## config.mk

```make
export PLATFORM = asap7
export DESIGN_NAME = seqmul_flat
export DESIGN_NICKNAME = d
export VERILOG_FILES = /design/src/rtl/seqmul_if.sv /design/src/rtl/seqmul.sv /design/src/flat_wrapper.sv
export SDC_FILE = /design/constraint.sdc
export NUM_CORES = 1
export LEC_CHECK = 0
export BUFFER_PORTS_ARGS = -buffer_cell BUFx2_ASAP7_75t_R
export CORE_MARGIN = 2.5
export CORE_UTILIZATION = 30
export CORNER = BC
export DETAILED_ROUTE_END_ITERATION = 10
export GPL_ROUTABILITY_DRIVEN = 0
export PLACE_DENSITY_LB_ADDON = 0.08
export SYNTH_ARGS = -nofsm -noshare
export SYNTH_HDL_FRONTEND = slang
export SYNTH_SLANG_ARGS = --single-unit
```

## constraint.sdc

```tcl
# times in ps, capacitances in fF
create_clock -name clk -period 480 [get_ports clk]
set_clock_uncertainty 10 [all_clocks]
set_input_delay 96 -clock clk [delete_from_list [all_inputs] [get_ports clk]]
set_output_delay 96 -clock clk [all_outputs]
set_load 5 [all_outputs]
```

## src/rtl/seqmul_if.sv

```systemverilog
// Operand/result bundle between the main FSM and the iterative multiplier.
interface seqmul_if #(
  parameter int WIDTH = 32
);
  logic             Start;
  logic [2:0]       Mode;
  logic [WIDTH-1:0] SrcA;
  logic [WIDTH-1:0] SrcB;
  logic [WIDTH-1:0] AccHi;
  logic [WIDTH-1:0] AccLo;
  logic             Busy;
  logic             Done;
  logic [WIDTH-1:0] ResultLo;
  logic [WIDTH-1:0] ResultHi;
  logic             FlagN;
  logic             FlagZ;

  modport master (
    output Start, Mode, SrcA, SrcB, AccHi, AccLo,
    input  Busy, Done, ResultLo, ResultHi, FlagN, FlagZ
  );

  modport slave (
    input  Start, Mode, SrcA, SrcB, AccHi, AccLo,
    output Busy, Done, ResultLo, ResultHi, FlagN, FlagZ
  );
endinterface

```

## src/rtl/seqmul.sv

```systemverilog
// Radix-2 shift-add multiply / multiply-accumulate; fixed WIDTH+2 cycle latency,
// Start ignored while busy, results held until the next operation completes.
module seqmul #(
  parameter int WIDTH = 32
) (
  input  logic     clk,
  input  logic     reset,
  seqmul_if.slave  bus
);
  localparam int CW = $clog2(WIDTH + 1);

  typedef enum logic [1:0] {IDLE, RUN, FIX, DONE} state_t;

  state_t             state, state_nxt;
  logic [2:0]         mode_q;
  logic [WIDTH-1:0]   acc_hi_q, acc_lo_q;
  logic [2*WIDTH-1:0] mcand;
  logic [WIDTH-1:0]   mplier;
  logic [2*WIDTH-1:0] prod;
  logic [CW-1:0]      cnt;
  logic               neg_q;
  logic [WIDTH-1:0]   res_lo, res_hi;
  logic               flag_n, flag_z;
  logic               busy, done;

  logic               sgn_in;
  logic [WIDTH-1:0]   a_mag, b_mag;
  logic [2*WIDTH-1:0] prod_fix, acc_ext, fix_sum;
  logic [WIDTH-1:0]   lo_nxt, hi_nxt;
  logic               is_long;

  always_ff @(posedge clk) begin
    if (reset) state <= IDLE;
    else       state <= state_nxt;
  end

  always_comb begin
    state_nxt = state;
    case (state)
      IDLE, DONE: state_nxt = bus.Start ? RUN : IDLE;
      RUN:        if (cnt == CW'(1)) state_nxt = FIX;
      FIX:        state_nxt = DONE;
      default:    state_nxt = IDLE;
    endcase
  end

  always_comb begin
    busy = (state == RUN) || (state == FIX);
    done = (state == DONE);
  end

  // Signed modes multiply magnitudes; the sign is restored in FIX.
  always_comb begin
    sgn_in = (bus.Mode[2:1] == 2'b11);
    a_mag  = (sgn_in && bus.SrcA[WIDTH-1]) ? (~bus.SrcA + 1'b1) : bus.SrcA;
    b_mag  = (sgn_in && bus.SrcB[WIDTH-1]) ? (~bus.SrcB + 1'b1) : bus.SrcB;
  end

  always_comb begin
    is_long  = mode_q[2];
    prod_fix = neg_q ? (~prod + 1'b1) : prod;
    acc_ext  = '0;
    if (mode_q[2] && mode_q[0]) acc_ext = {acc_hi_q, acc_lo_q};
    else if (mode_q == 3'b001)  acc_ext = {{WIDTH{1'b0}}, acc_lo_q};
    fix_sum  = prod_fix + acc_ext;
    lo_nxt   = fix_sum[WIDTH-1:0];
    hi_nxt   = is_long ? fix_sum[2*WIDTH-1:WIDTH] : '0;
  end

  always_ff @(posedge clk) begin
    if (reset) begin
      mode_q   <= '0;
      acc_hi_q <= '0;
      acc_lo_q <= '0;
      mcand    <= '0;
      mplier   <= '0;
      prod     <= '0;
      cnt      <= '0;
      neg_q    <= 1'b0;
      res_lo   <= '0;
      res_hi   <= '0;
      flag_n   <= 1'b0;
      flag_z   <= 1'b0;
    end else begin
      case (state)
        IDLE, DONE: begin
          if (bus.Start) begin
            mode_q   <= bus.Mode;
            acc_hi_q <= bus.AccHi;
            acc_lo_q <= bus.AccLo;
            mcand    <= {{WIDTH{1'b0}}, a_mag};
            mplier   <= b_mag;
            neg_q    <= sgn_in && (bus.SrcA[WIDTH-1] ^ bus.SrcB[WIDTH-1]);
            prod     <= '0;
            cnt      <= CW'(WIDTH);
          end
        end
        RUN: begin
          if (mplier[0]) prod <= prod + mcand;
          mcand  <= mcand << 1;
          mplier <= mplier >> 1;
          cnt    <= cnt - 1'b1;
        end
        FIX: begin
          res_lo <= lo_nxt;
          res_hi <= hi_nxt;
          flag_n <= is_long ? hi_nxt[WIDTH-1] : lo_nxt[WIDTH-1];
          flag_z <= is_long ? ({hi_nxt, lo_nxt} == '0) : (lo_nxt == '0);
        end
        default: ;
      endcase
    end
  end

  assign bus.Busy     = busy;
  assign bus.Done     = done;
  assign bus.ResultLo = res_lo;
  assign bus.ResultHi = res_hi;
  assign bus.FlagN    = flag_n;
  assign bus.FlagZ    = flag_z;
endmodule

```

## src/flat_wrapper.sv

```systemverilog
// flat-port wrapper written by rule: the top's interface ports become plain ports
module seqmul_flat 
#(
  parameter int WIDTH = 32
)
  (clk, reset, bus_Start, bus_Mode, bus_SrcA, bus_SrcB, bus_AccHi, bus_AccLo, bus_Busy, bus_Done, bus_ResultLo, bus_ResultHi, bus_FlagN, bus_FlagZ);
  seqmul_if #(.WIDTH(WIDTH)) bus_i ();
  input  logic clk;
  input  logic reset;
  input wire logic [$bits(bus_i.Start)-1:0] bus_Start;
  input wire logic [$bits(bus_i.Mode)-1:0] bus_Mode;
  input wire logic [$bits(bus_i.SrcA)-1:0] bus_SrcA;
  input wire logic [$bits(bus_i.SrcB)-1:0] bus_SrcB;
  input wire logic [$bits(bus_i.AccHi)-1:0] bus_AccHi;
  input wire logic [$bits(bus_i.AccLo)-1:0] bus_AccLo;
  output wire logic [$bits(bus_i.Busy)-1:0] bus_Busy;
  output wire logic [$bits(bus_i.Done)-1:0] bus_Done;
  output wire logic [$bits(bus_i.ResultLo)-1:0] bus_ResultLo;
  output wire logic [$bits(bus_i.ResultHi)-1:0] bus_ResultHi;
  output wire logic [$bits(bus_i.FlagN)-1:0] bus_FlagN;
  output wire logic [$bits(bus_i.FlagZ)-1:0] bus_FlagZ;
  assign bus_i.Start = bus_Start;
  assign bus_i.Mode = bus_Mode;
  assign bus_i.SrcA = bus_SrcA;
  assign bus_i.SrcB = bus_SrcB;
  assign bus_i.AccHi = bus_AccHi;
  assign bus_i.AccLo = bus_AccLo;
  assign bus_Busy = bus_i.Busy;
  assign bus_Done = bus_i.Done;
  assign bus_ResultLo = bus_i.ResultLo;
  assign bus_ResultHi = bus_i.ResultHi;
  assign bus_FlagN = bus_i.FlagN;
  assign bus_FlagZ = bus_i.FlagZ;
  seqmul #(.WIDTH(WIDTH)) u_core (.clk(clk), .reset(reset), .bus(bus_i));
endmodule
```

# Word-level counts from Yosys, hierarchy flattened
# Cells that the tools add are included.
# op_classes
n_reduce_logical,13
add_sub_neg,6
eq_ne,9
bitwise,4
n_mux,20
# op_table
cell,count
$mux 64,5
$pmux 64 s2,2
$mux 32,5
$add 64x64->64,2
$add 32x1->32 const B,2
$add 64x1->64 const B,1
$logic_not 64->1,1
$not 32->32,2
$not 64->64,1
$pmux 32 s2,1
$logic_not 32->1,1
$pmux 6 s2,1
$eq 2x2->1 const B,3
$eq 6x1->1 const B,1
$mux 6,1
$pmux 2 s3,1
$sub 6x1->6 const B,1
$logic_and 1x1->1,4
$ne 2x1->1 const B,2
$reduce_and 2->1,2
$eq 3x1->1 const B,1
$mux 1,3
$reduce_and 3->1,1
$eq 2x1->1 const B,1
7 further kinds,7
# word_totals
ff_bits,302
in_bits,134

# Logic depth before layout (Yosys ltp)
# Gate-level depths: netlist (run 1).
# depth
word_depth,7
depth_mapped,20
ltp_nobuf,18

# Worst setup path after synthesis (run 1)
# No wires, ideal clock.
# synth_timing
path_type,in2reg
startpoint,input port bus_SrcA[3]
endpoint,register u_core.mcand[31]
arrival_time_ps,515.9
cell_stages,15
setup_slack_ps,-60.9
cell_sequence,OR5x1 -> OR3x2 -> OR3x2 -> OR5x1 -> OR3x2 -> OR4x2 -> OR3x2 -> OR3x2 -> OR4x2 -> OR3x2 -> OR4x2 -> OA211x2 -> OA21x2 -> OAI22x1 -> AND2x4
# synth_via
elab_chain_len,5
# synth_rtl
item,line,source
"start, declared",flat_wrapper.sv:12,input wire logic [$bits(bus_i.SrcA)-1:0] bus_SrcA;
$not 32->32,seqmul.sv:55,a_mag = (sgn_in && bus.SrcA[WIDTH-1]) ? (~bus.SrcA + 1'b1) : bus.SrcA;
$add 32x1->32,seqmul.sv:55,
$mux 32,seqmul.sv:55,
$mux 64,seqmul.sv:87,if (bus.Start) begin
$pmux 64 s2,seqmul.sv:85,case (state)
"end signal, assigned",seqmul.sv:91,"mcand <= {{WIDTH{1'b0}}, a_mag};"
"end signal, assigned",seqmul.sv:100,mcand <= mcand << 1;
"end, declared",seqmul.sv:17,logic [2*WIDTH-1:0] mcand;
# Every way passes these cells. The select of a mux whose other input is x is not followed.
# A chain may end at the register's enable or synchronous reset.

# Final worst setup path (run 1)
# layout_timing
startpoint,register u_core.prod[9]
endpoint,register u_core.flag_z (netlist: u_core.bus.FlagZ)
# layout_via
elab_chain_len,7
word_cells_on_any_way,8
cone_classes,add/sub (2); mux (3); bitwise (1); reduce/logical (2)
# layout_rtl
item,line,source
"start, declared",seqmul.sv:19,logic [2*WIDTH-1:0] prod;
"start signal, assigned",seqmul.sv:99,if (mplier[0]) prod <= prod + mcand;
$not 64->64,seqmul.sv:61,prod_fix = neg_q ? (~prod + 1'b1) : prod;
$add 64x1->64,seqmul.sv:61,
$mux 64 *,seqmul.sv:61,
$add 64x64->64 *,seqmul.sv:65,fix_sum = prod_fix + acc_ext;
$mux 32,seqmul.sv:67,hi_nxt = is_long ? fix_sum[2*WIDTH-1:WIDTH] : '0;
$logic_not 64->1,seqmul.sv:108,"flag_z <= is_long ? ({hi_nxt, lo_nxt} == '0) : (lo_nxt == '0);"
$mux 1 *,seqmul.sv:108,
"end signal, assigned",seqmul.sv:108,
"end, declared",seqmul.sv:23,"logic flag_n, flag_z;"
# Every way passes the cells marked *; elsewhere a longest branch is shown, timed or not.

==> results of run 1 <==
==> repair_timing <==
item	in CTS	in global routing
setup buffers	1	3
setup endpoints to repair	1	5
pin swaps	12	4
cloned	0	0
resized for setup	4	7
==> layout make-up <==
class | count | area share [%]
Clock buffer | 30 | 1.64
Clock inverter | 3 | 0.111
Inverter | 189 | 1.76
Multi-Input combinational cell | 2749 | 65.0
Sequential cell | 302 | 18.6
Tap cell | 346 | 2.13
Timing Repair Buffer | 587 | 10.7
==> registers in the layout, indices dropped and copies added, names as in the netlist <==
| register | count |
|---|---|
| u_core.acc_hi_q | 32 |
| u_core.acc_lo_q | 32 |
| u_core.bus.FlagN | 1 |
| u_core.bus.FlagZ | 1 |
| u_core.bus.ResultHi | 32 |
| u_core.bus.ResultLo | 32 |
| u_core.cnt | 6 |
| u_core.mcand | 64 |
| u_core.mode_q | 3 |
| u_core.mplier | 32 |
| u_core.neg_q | 1 |
| u_core.prod | 64 |
| u_core.state | 2 |
==> logic make-up after synthesis <==
family	count (synthesis)	synth area share, %
and+or+nand+nor	1350	29.7
AOI/OAI and AO/OA	956	26.4
buffers and inverters	487	7.27
xor gates and xnor gates	324	12.2
DFF	302	20.7
adders and majority gates	119	3.72
==> stage by stage <==
stage / cell area (µm²) / std cells
2_1_floorplan: 427 / 3538
3_3_place_gp: 464 / 4169
3_5_place_dp: 464 / 4169
4_1_cts: 473 / 4203
5_1_grt: 473 / 4206
6_report: 473 / 4206
==> critical path, cell delays in order, from the launching register on <==
cell                  delay [ps]
DFFHQNx1_ASAP7_75t_R          49
AND4x2_ASAP7_75t_R            38
AND5x1_ASAP7_75t_R            39
AND4x1_ASAP7_75t_R            38
NOR3x1_ASAP7_75t_R            22
OR3x1_ASAP7_75t_R             26
AND3x1_ASAP7_75t_R            29
AO21x1_ASAP7_75t_R            29
AO21x1_ASAP7_75t_R            20
AO221x1_ASAP7_75t_R           21
AO21x1_ASAP7_75t_R            25
XNOR2x2_ASAP7_75t_R           27
AO31x2_ASAP7_75t_R            15
AND4x1_ASAP7_75t_R            23
AND5x1_ASAP7_75t_R            29
AO32x1_ASAP7_75t_R            18
==> cell usage in the layout (no fill, tap or decap), types with 27 or more instances in the layout <==
master / Yosys / final
BUFx3_ASAP7_75t_R: 15 / 346
DFFHQNx1_ASAP7_75t_R: 302 / 297
NAND2x1_ASAP7_75t_R: 283 / 281
OA21x2_ASAP7_75t_R: 237 / 237
AO21x1_ASAP7_75t_R: 216 / 214
AND2x2_ASAP7_75t_R: 217 / 213
BUFx2_ASAP7_75t_R: 269 / 203
INVx1_ASAP7_75t_R: 189 / 187
OA211x2_ASAP7_75t_R: 173 / 173
XNOR2x2_ASAP7_75t_R: 172 / 172
OR3x1_ASAP7_75t_R: 155 / 153
NOR2x1_ASAP7_75t_R: 154 / 152
XOR2x2_ASAP7_75t_R: 151 / 151
AND3x1_ASAP7_75t_R: 147 / 146
OR2x2_ASAP7_75t_R: 123 / 123
MAJx2_ASAP7_75t_R: 116 / 116
AND4x1_ASAP7_75t_R: 101 / 98
AOI21x1_ASAP7_75t_R: 73 / 73
OAI21x1_ASAP7_75t_R: 58 / 58
OAI22x1_ASAP7_75t_R: 57 / 57
AND5x1_ASAP7_75t_R: 52 / 52
BUFx6f_ASAP7_75t_R: 5 / 40
OR4x1_ASAP7_75t_R: 35 / 35
AO31x2_ASAP7_75t_R: 30 / 30
NAND3x1_ASAP7_75t_R: 27 / 27
==> cells in the mapped netlist, drive strengths merged <==
library cell and number:
AOI211 24, AOI21 73, OR4 39, OA221 2
AOI221 6, AOI22 6, AO21 216, OAI22 57
BUF 298, OR2 123, NOR2 154, OAI21 58
AND5 54, OA22 7, OR5 13, INV 189
AO31 30, NAND2 283, AO211 14, OA211 173
DFFHQN 302, AND4 104, AO32 15, AO221 24
AO22 5, OA21 237, OA31 8, FA 3
NOR3 22, MAJ 116, AND2 218, OR3 165
XNOR2 173, NAND3 27, XOR2 151, AND3 148
OA33 1
==> power by group through the flow <==
stage	combinational, mW	clock [mW]	sequential, mW
CTS	1.11	0.856	1.23
detailed placement	1.11	0	1.26
finish	1.10	0.834	1.23
global placement	1.11	0	1.26
global route	1.15	0.883	1.23
floorplan	0.933	0	1.21
==> routing by layer <==
metal / GRT usage, % / vias up / routed length [µm]
M7: 0 / - / 0
M6: 0 / 0 / 0
M5: 1.35 / 0 / 297
M4: 1.70 / 115 / 663
M3: 14.7 / 948 / 5520
M2: 19.7 / 18724 / 5770
M1: - / 13093 / -
==> worst min path at each step <==
stage	end	start	cells past startpoint
finish	u_core.bus.ResultLo[1]	u_core.bus.ResultLo[1]	1
detailed placement	u_core.bus.ResultLo[1]	u_core.bus.ResultLo[1]	1
global route	u_core.acc_lo_q[22]	bus_AccLo[22]	2
CTS	u_core.acc_lo_q[17]	bus_AccLo[17]	2
global placement	u_core.bus.ResultLo[1]	u_core.bus.ResultLo[1]	1
floorplan	u_core.bus.ResultLo[1]	u_core.bus.ResultLo[1]	1
==> flow_summary.rst, run 1 <==
.. list-table::
   :header-rows: 1

   * - Metric
     - Value
   * - R2r worst-path depth
     - 15
   * - Area of the core
     - 1400 µm²
   * - Die boundary width
     - 42.7 µm
   * - Data required time at the worst endpoint
     - 533 ps
   * - Effective utilization at floorplan
     - 30.4%
   * - Floorplan row count
     - 138
   * - Kind of critical path
     - reg2reg
   * - Final setup margin
     - 2.05 ps
   * - Final worst-path cycle share
     - 99.6%
   * - Final core utilization
     - 33.8%
   * - Number of synthesis warnings
     - 1
   * - Place WS
     - -53.6 ps
   * - Post-synthesis area per instance
     - 0.120 µm²
   * - Sw frac
     - 34.0%
   * - First-iteration detailed-routing DRC count
     - 548
   * - GR Util All Layers
     - 7.72%
   * - Setup-violating endpoint count in the final report
     - 0
   * - Vias in the first global route
     - 28861
   * - Overflow left after global routing
     - 0
   * - Share of total power in combinational logic
     - 34.7%
   * - Total of fill cells in the finished design
     - 7053
   * - RSZ-0062 raised after global routing
     - yes
   * - Run status
     - finished clean
   * - Actual transition at the worst max-transition pin
     - 197 ps
   * - Clk buf depth
     - 3
   * - Post-route DRC violation count
     - 0
   * - Path type of the worst min-delay path
     - reg2reg
   * - Count of final max-slew check failures
     - 0
   * - Max Cap Viol
     - 0
   * - Post-DRT Antenna Nets
     - 0
   * - Wire length of the first global-routing pass
     - 17600 µm
   * - Final setup TNS
     - 0 ps
   * - Pin count of the biggest net entering global routing
     - 73
   * - Final hold violations
     - 0
   * - Multi-input gate area in the final layout
     - 308 µm²
   * - Arrival time of data at the critical path endpoint
     - 531 ps
   * - Total I/O pin count
     - 202
   * - Library cell with the largest summed area after synthesis
     - DFFHQNx1_ASAP7_75t_R
   * - Post-synthesis net count
     - 3675
   * - Internal power
     - 2.08 mW
   * - Via/cell ratio
     - 7.82
   * - Number of instances in the synthesized netlist
     - 3538
   * - Layout-stage area growth over the synthesis result
     - 11.1%
   * - DPL Wire Length
     - 9870 µm
   * - Critical Path Fanout Max
     - 8
   * - Seq pwr share
     - 38.8%
   * - Share of layout cells above drive strength 1
     - 49.5%
   * - Clock tree from TritonCTS
     - done
   * - Total of buffers placed on input and output ports
     - 201
   * - Power consumption
     - 3.16 mW
   * - Die H
     - 42.7 µm
   * - Share of Yosys cell area claimed by the top area cell type
     - 20.7%
   * - Post-synthesis instance area
     - 426 µm²
   * - Minimum clock period
     - 478 ps
   * - Static power due to leakage
     - 369 nW
   * - Pwr dens
     - 6670 nW/µm²
   * - Final-layout worst hold slack
     - 26.8 ps
   * - End point of the critical path
     - u_core.bus.FlagZ
   * - Combined flip-flop and latch cell area
     - 88.2 µm²
   * - Switching power
     - 1.07 mW
   * - Top achievable clock speed
     - 2090 MHz
   * - Worst r2r src
     - u_core.prod[9]
   * - Antenna diode count
     - 0
   * - Count of cell types in the netlist
     - 49
   * - Register area share after synthesis
     - 20.7%
   * - CTS clk-pin slew, worst paths
     - 13 ps
   * - Detail-routed net length per standard cell
     - 2.91 µm
   * - Vias after detailed routing
     - 32880
   * - Root Buffer
     - BUFx8_ASAP7_75t_R
   * - H-tree level count
     - 1
   * - Clock share of power
     - 26.4%
   * - TritonCTS sink count
     - 302
   * - Category of the worst setup path capture point
     - flop
   * - Die Outline Area
     - 1820 µm²
   * - Yosys reg bits
     - 302
   * - Clock latency on the worst-skew pair
     - 75 ps
   * - Register-to-Register Setup Slack
     - 2 ps
   * - Nets
     - 3987
   * - VDD IR max
     - 0.00514 V
   * - Drt total wl
     - 12200 µm
   * - Number of buffers added by the clock tree synthesis step
     - 21
   * - Leading post-synthesis cells by cell area
     - DFFHQNx1_ASAP7_75t_R, XNOR2x2_ASAP7_75t_R, NAND2x1_ASAP7_75t_R
   * - Hold buffers post-CTS
     - 0
   * - Startpoint type of the worst setup path
     - flop
   * - Worst relative slew slack
     - 38.4%
   * - Worst reg2reg path endpoint
     - u_core.bus.FlagZ
   * - Critical Path Start
     - u_core.prod[9]
   * - Number of search-and-repair iterations in the first detailed-routing pass
     - 5
(Power assumes the default switching activity.)
==> run 2: changes to the inputs <==
--- a/config.mk
+++ b/config.mk
@@ -8,5 +8,5 @@
 export BUFFER_PORTS_ARGS = -buffer_cell BUFx2_ASAP7_75t_R
 export CORE_MARGIN = 2.5
-export CORE_UTILIZATION = 30
+export CORE_UTILIZATION = 32
 export CORNER = BC
 export DETAILED_ROUTE_END_ITERATION = 10
==> constraint.sdc (replaced) <==
# times in ps, capacitances in fF
create_clock -name clk -period 480 [get_ports clk]
set_clock_uncertainty 10 [all_clocks]
set_input_delay 120 -clock clk [delete_from_list [all_inputs] [get_ports clk]]
set_output_delay 120 -clock clk [all_outputs]
set_load 5 [all_outputs]
==> run 2 against run 1 <==
Design area up 0.54%; non-clock buffer count up 12; fmax fell by 0.16%; first-iteration DRC count grew 17%; flip-flop and latch count unchanged; core utilization up 2.3 points; setup slack worse by 0.75 ps; clock-buffer cell count up 1; wire length decreased by 1.8%; register-to-register slack about the same; critical path type unchanged; largest cell class unchanged; largest power group unchanged.
==> flow_summary.rst, run 2 (synthesis results as in run 1) <==
.. list-table::
   :header-rows: 1

   * - Metric
     - Value
   * - Clock tree from TritonCTS
     - done
   * - Pwr dens
     - 6710 nW/µm² (+0.65%)
   * - Routed M2 length
     - 5640 µm (-2.3%)
   * - Startpoint type of the worst setup path
     - flop
   * - Post-DRT Antenna Nets
     - 0 (unchanged)
   * - M4 Wirelength
     - 739 µm (+11%)
   * - Detail-routed net length per standard cell
     - 2.86 µm (-1.9%)
   * - Critical Path Fanout Max
     - 8 (unchanged)
   * - Static power due to leakage
     - 373 nW (+1.0%)
   * - Die boundary width
     - 41.5 µm (-2.8%)
   * - Number of buffers added by the clock tree synthesis step
     - 21 (unchanged)
   * - Minimum clock period
     - 479 ps (+0.753 ps)
   * - Drt total wl
     - 12000 µm (-1.8%)
   * - Cell occurring most often along the worst timing path
     - AND5x1_ASAP7_75t_R
   * - Clock share of power
     - 26.9% (+0.5 points)
   * - Effective utilization at floorplan
     - 32.3% (+1.9 points)
   * - RSZ-0062 raised after global routing
     - yes
   * - H-tree level count
     - 1 (unchanged)
   * - Area of the core
     - 1320 µm² (-6.0%)
   * - Sw frac
     - 33.9% (-0.076 points)
   * - Clk buf depth
     - 3 (unchanged)
   * - Worst relative slew slack
     - 39.3% (+0.85 points)
   * - Vias in the first global route
     - 28806 (-0.19%)
   * - First-iteration detailed-routing DRC count
     - 639 (+17%)
   * - Multi-input gate area in the final layout
     - 308 µm² (+0.21%)
   * - Final setup TNS
     - 0 ps (unchanged)
   * - Antenna diode count
     - 0 (unchanged)
   * - Pin count of the biggest net entering global routing
     - 69 (-5.5%)
   * - Worst path max stage delay
     - 43 ps (-7 ps)
   * - Registers with the highest flip-flop counts
     - u_core.mcand (64), u_core.prod (64)
   * - Kind of critical path
     - reg2reg
   * - Switching power
     - 1.08 mW (+0.97%)
   * - Layout-stage area growth over the synthesis result
     - 11.7%
   * - Cell type of the slowest stage on the worst timing path
     - DFFHQNx2_ASAP7_75t_R
   * - Wire length of the first global-routing pass
     - 17400 µm (-1.3%)
   * - Clock latency on the worst-skew pair
     - 76 ps (+2 ps)
   * - Top library cells by usage in the layout, fill and taps aside
     - BUFx3_ASAP7_75t_R, DFFHQNx1_ASAP7_75t_R, NAND2x1_ASAP7_75t_R
   * - Total length of routed M3 wires
     - 5430 µm (-1.6%)
   * - GR Util All Layers
     - 7.99% (+0.27 points)
   * - Top achievable clock speed
     - 2090 MHz (-0.16%)
   * - TritonCTS sink count
     - 302 (unchanged)
   * - Worst-path cell chain
     - BUFx3 > AND4x1 > BUFx3 > BUFx6f > AND5x1 > OR3x1 > AND2x2 > XNOR2x2 > OR4x1 > AOI21x1 > AO211x2 > XNOR2x2 > AND5x1 > AND5x1 > AND5x1 > AND5x1 > AO32x1
   * - Max Cap Viol
     - 0 (unchanged)
   * - Via/cell ratio
     - 7.82 (about the same)
   * - Share of total power in combinational logic
     - 34.7% (about the same)
   * - Overflow left after global routing
     - 0 (unchanged)
   * - VDD IR max
     - 0.00381 V (-26%)
   * - Nets
     - 3999 (+0.30%)
   * - Die Outline Area
     - 1720 µm² (-5.5%)
   * - Count of final max-slew check failures
     - 0 (unchanged)
   * - Seq pwr share
     - 38.4% (-0.4 points)
   * - Setup-violating endpoint count in the final report
     - 0 (unchanged)
   * - Combined flip-flop and latch cell area
     - 88.1 µm² (about the same)
   * - Commonest non-fill, non-tap cell in the layout
     - BUFx3_ASAP7_75t_R
   * - DPL Wire Length
     - 9750 µm (-1.2%)
   * - Path type of the worst min-delay path
     - reg2reg
   * - Number of search-and-repair iterations in the first detailed-routing pass
     - 4 (-1)
   * - Category of the worst setup path capture point
     - flop
   * - Arrival time of data at the critical path endpoint
     - 531 ps (about the same)
   * - Post-route DRC violation count
     - 0 (unchanged)
   * - Power consumption
     - 3.19 mW (+1.2%)
   * - Total of buffers placed on input and output ports
     - 201 (unchanged)
   * - Share of layout cells above drive strength 1
     - 50.2% (+0.62 points)
   * - Total I/O pin count
     - 202 (unchanged)
   * - Data required time at the worst endpoint
     - 532 ps (about the same)
   * - Run status
     - finished clean
   * - Die H
     - 41.5 µm (-2.8%)
   * - Vias after detailed routing
     - 32917 (+0.11%)
   * - Actual transition at the worst max-transition pin
     - 194 ps (-2.71 ps)
   * - Internal power
     - 2.11 mW (+1.3%)
   * - CTS clk-pin slew, worst paths
     - 13 ps (about the same)
   * - Final worst-path cycle share
     - 99.7% (+0.16 points)
   * - Root Buffer
     - BUFx8_ASAP7_75t_R
   * - Total of fill cells in the finished design
     - 6677 (-5.3%)
   * - Final hold violations
     - 0 (unchanged)
   * - Floorplan row count
     - 134 (-2.9%)
==> run 2: cell types whose count changed in the layout (fill, tap and decap cells not counted), moves of 2 or more <==
cell	before	now
AND3x2_ASAP7_75t_R	1	6
AND4x2_ASAP7_75t_R	6	10
BUFx6f_ASAP7_75t_R	40	44
BUFx4f_ASAP7_75t_R	4	6
INVx3_ASAP7_75t_R	1	4
AND4x1_ASAP7_75t_R	98	94
AO21x2_ASAP7_75t_R	2	4
BUFx3_ASAP7_75t_R	346	351
AND3x1_ASAP7_75t_R	146	140
AO21x1_ASAP7_75t_R	214	212
==> run 2: final cells by class <==
| class | instances | share of cell area, % |
|---|---|---|
| clock inverters | 6 | 0.208 |
| inverters | 189 | 1.75 |
| repair buffers | 599 | 11.0 |
| flip-flops and latches | 302 | 18.5 |
| clock buffers | 31 | 1.68 |
| multi-input cells | 2749 | 64.8 |
| well taps | 336 | 2.06 |
==> run 2: layer usage <==
metal / up-vias / GRT usage, % / share of wire, %
M7: - / 0 / 0
M6: 0 / 0 / 0
M5: 0 / 1.13 / 1.8
M4: 131 / 1.96 / 6.1
M3: 1017 / 15.2 / 45
M2: 18648 / 20.4 / 47
M1: 13121 / - / -
==> run 2: final timing paths <==
check	start	endpoint	slack, ps	depth (start not counted)
worst min register to register	u_core.bus.ResultLo[1]	u_core.bus.ResultLo[1]	27	1
worst min-delay path	u_core.bus.ResultLo[1]	u_core.bus.ResultLo[1]	27	1
worst max register to register	u_core.prod[1]	u_core.bus.FlagZ	1	17
worst max-delay path	u_core.prod[1]	u_core.bus.FlagZ	1	17
==> run 2: repair_timing <==
| action | in CTS | in global routing |
|---|---|---|
| endpoints found under the hold margin | 0 | 0 |
| gates resized for setup | 4 | 32 |
| pin swaps | 12 | 38 |
| setup buffers | 1 | 20 |
| hold buffers | 0 | 0 |
| endpoints found under the setup margin | 1 | 5 |
==> run 2: power groups by stage <==
stage          Sequential [mW]  Clock, mW  Combinational (mW)
6_report                  1.23      0.860                1.11
5_1_grt                   1.23      0.909                1.16
4_1_cts                   1.23      0.879                1.11
3_5_place_dp              1.26          0                1.11
3_3_place_gp              1.26          0                1.11
2_1_floorplan             1.21          0               0.933
==> run 2: worst max-delay path, delay by kind of cell, from the launching register on <==
family	cells	cell delay (ps)
compound gates	3	55
xor+xnor	2	52
flops	1	43
buf+inv	3	50
simple gates	9	253
==> run 2: metrics by stage <==
stage	util (%)	hold WS (ps)	setup WS [ps]	cells	area (µm²)
6_report	36.1	27.3	1.30	4212	476
3_3_place_gp	35.2	27.7	-69.9	4154	464
4_1_cts	35.9	27.7	0.312	4192	473
3_5_place_dp	35.2	27.4	-70.0	4154	464
5_1_grt	36.1	28.5	-6.75	4212	476
2_1_floorplan	-	25.1	-64.4	3538	427
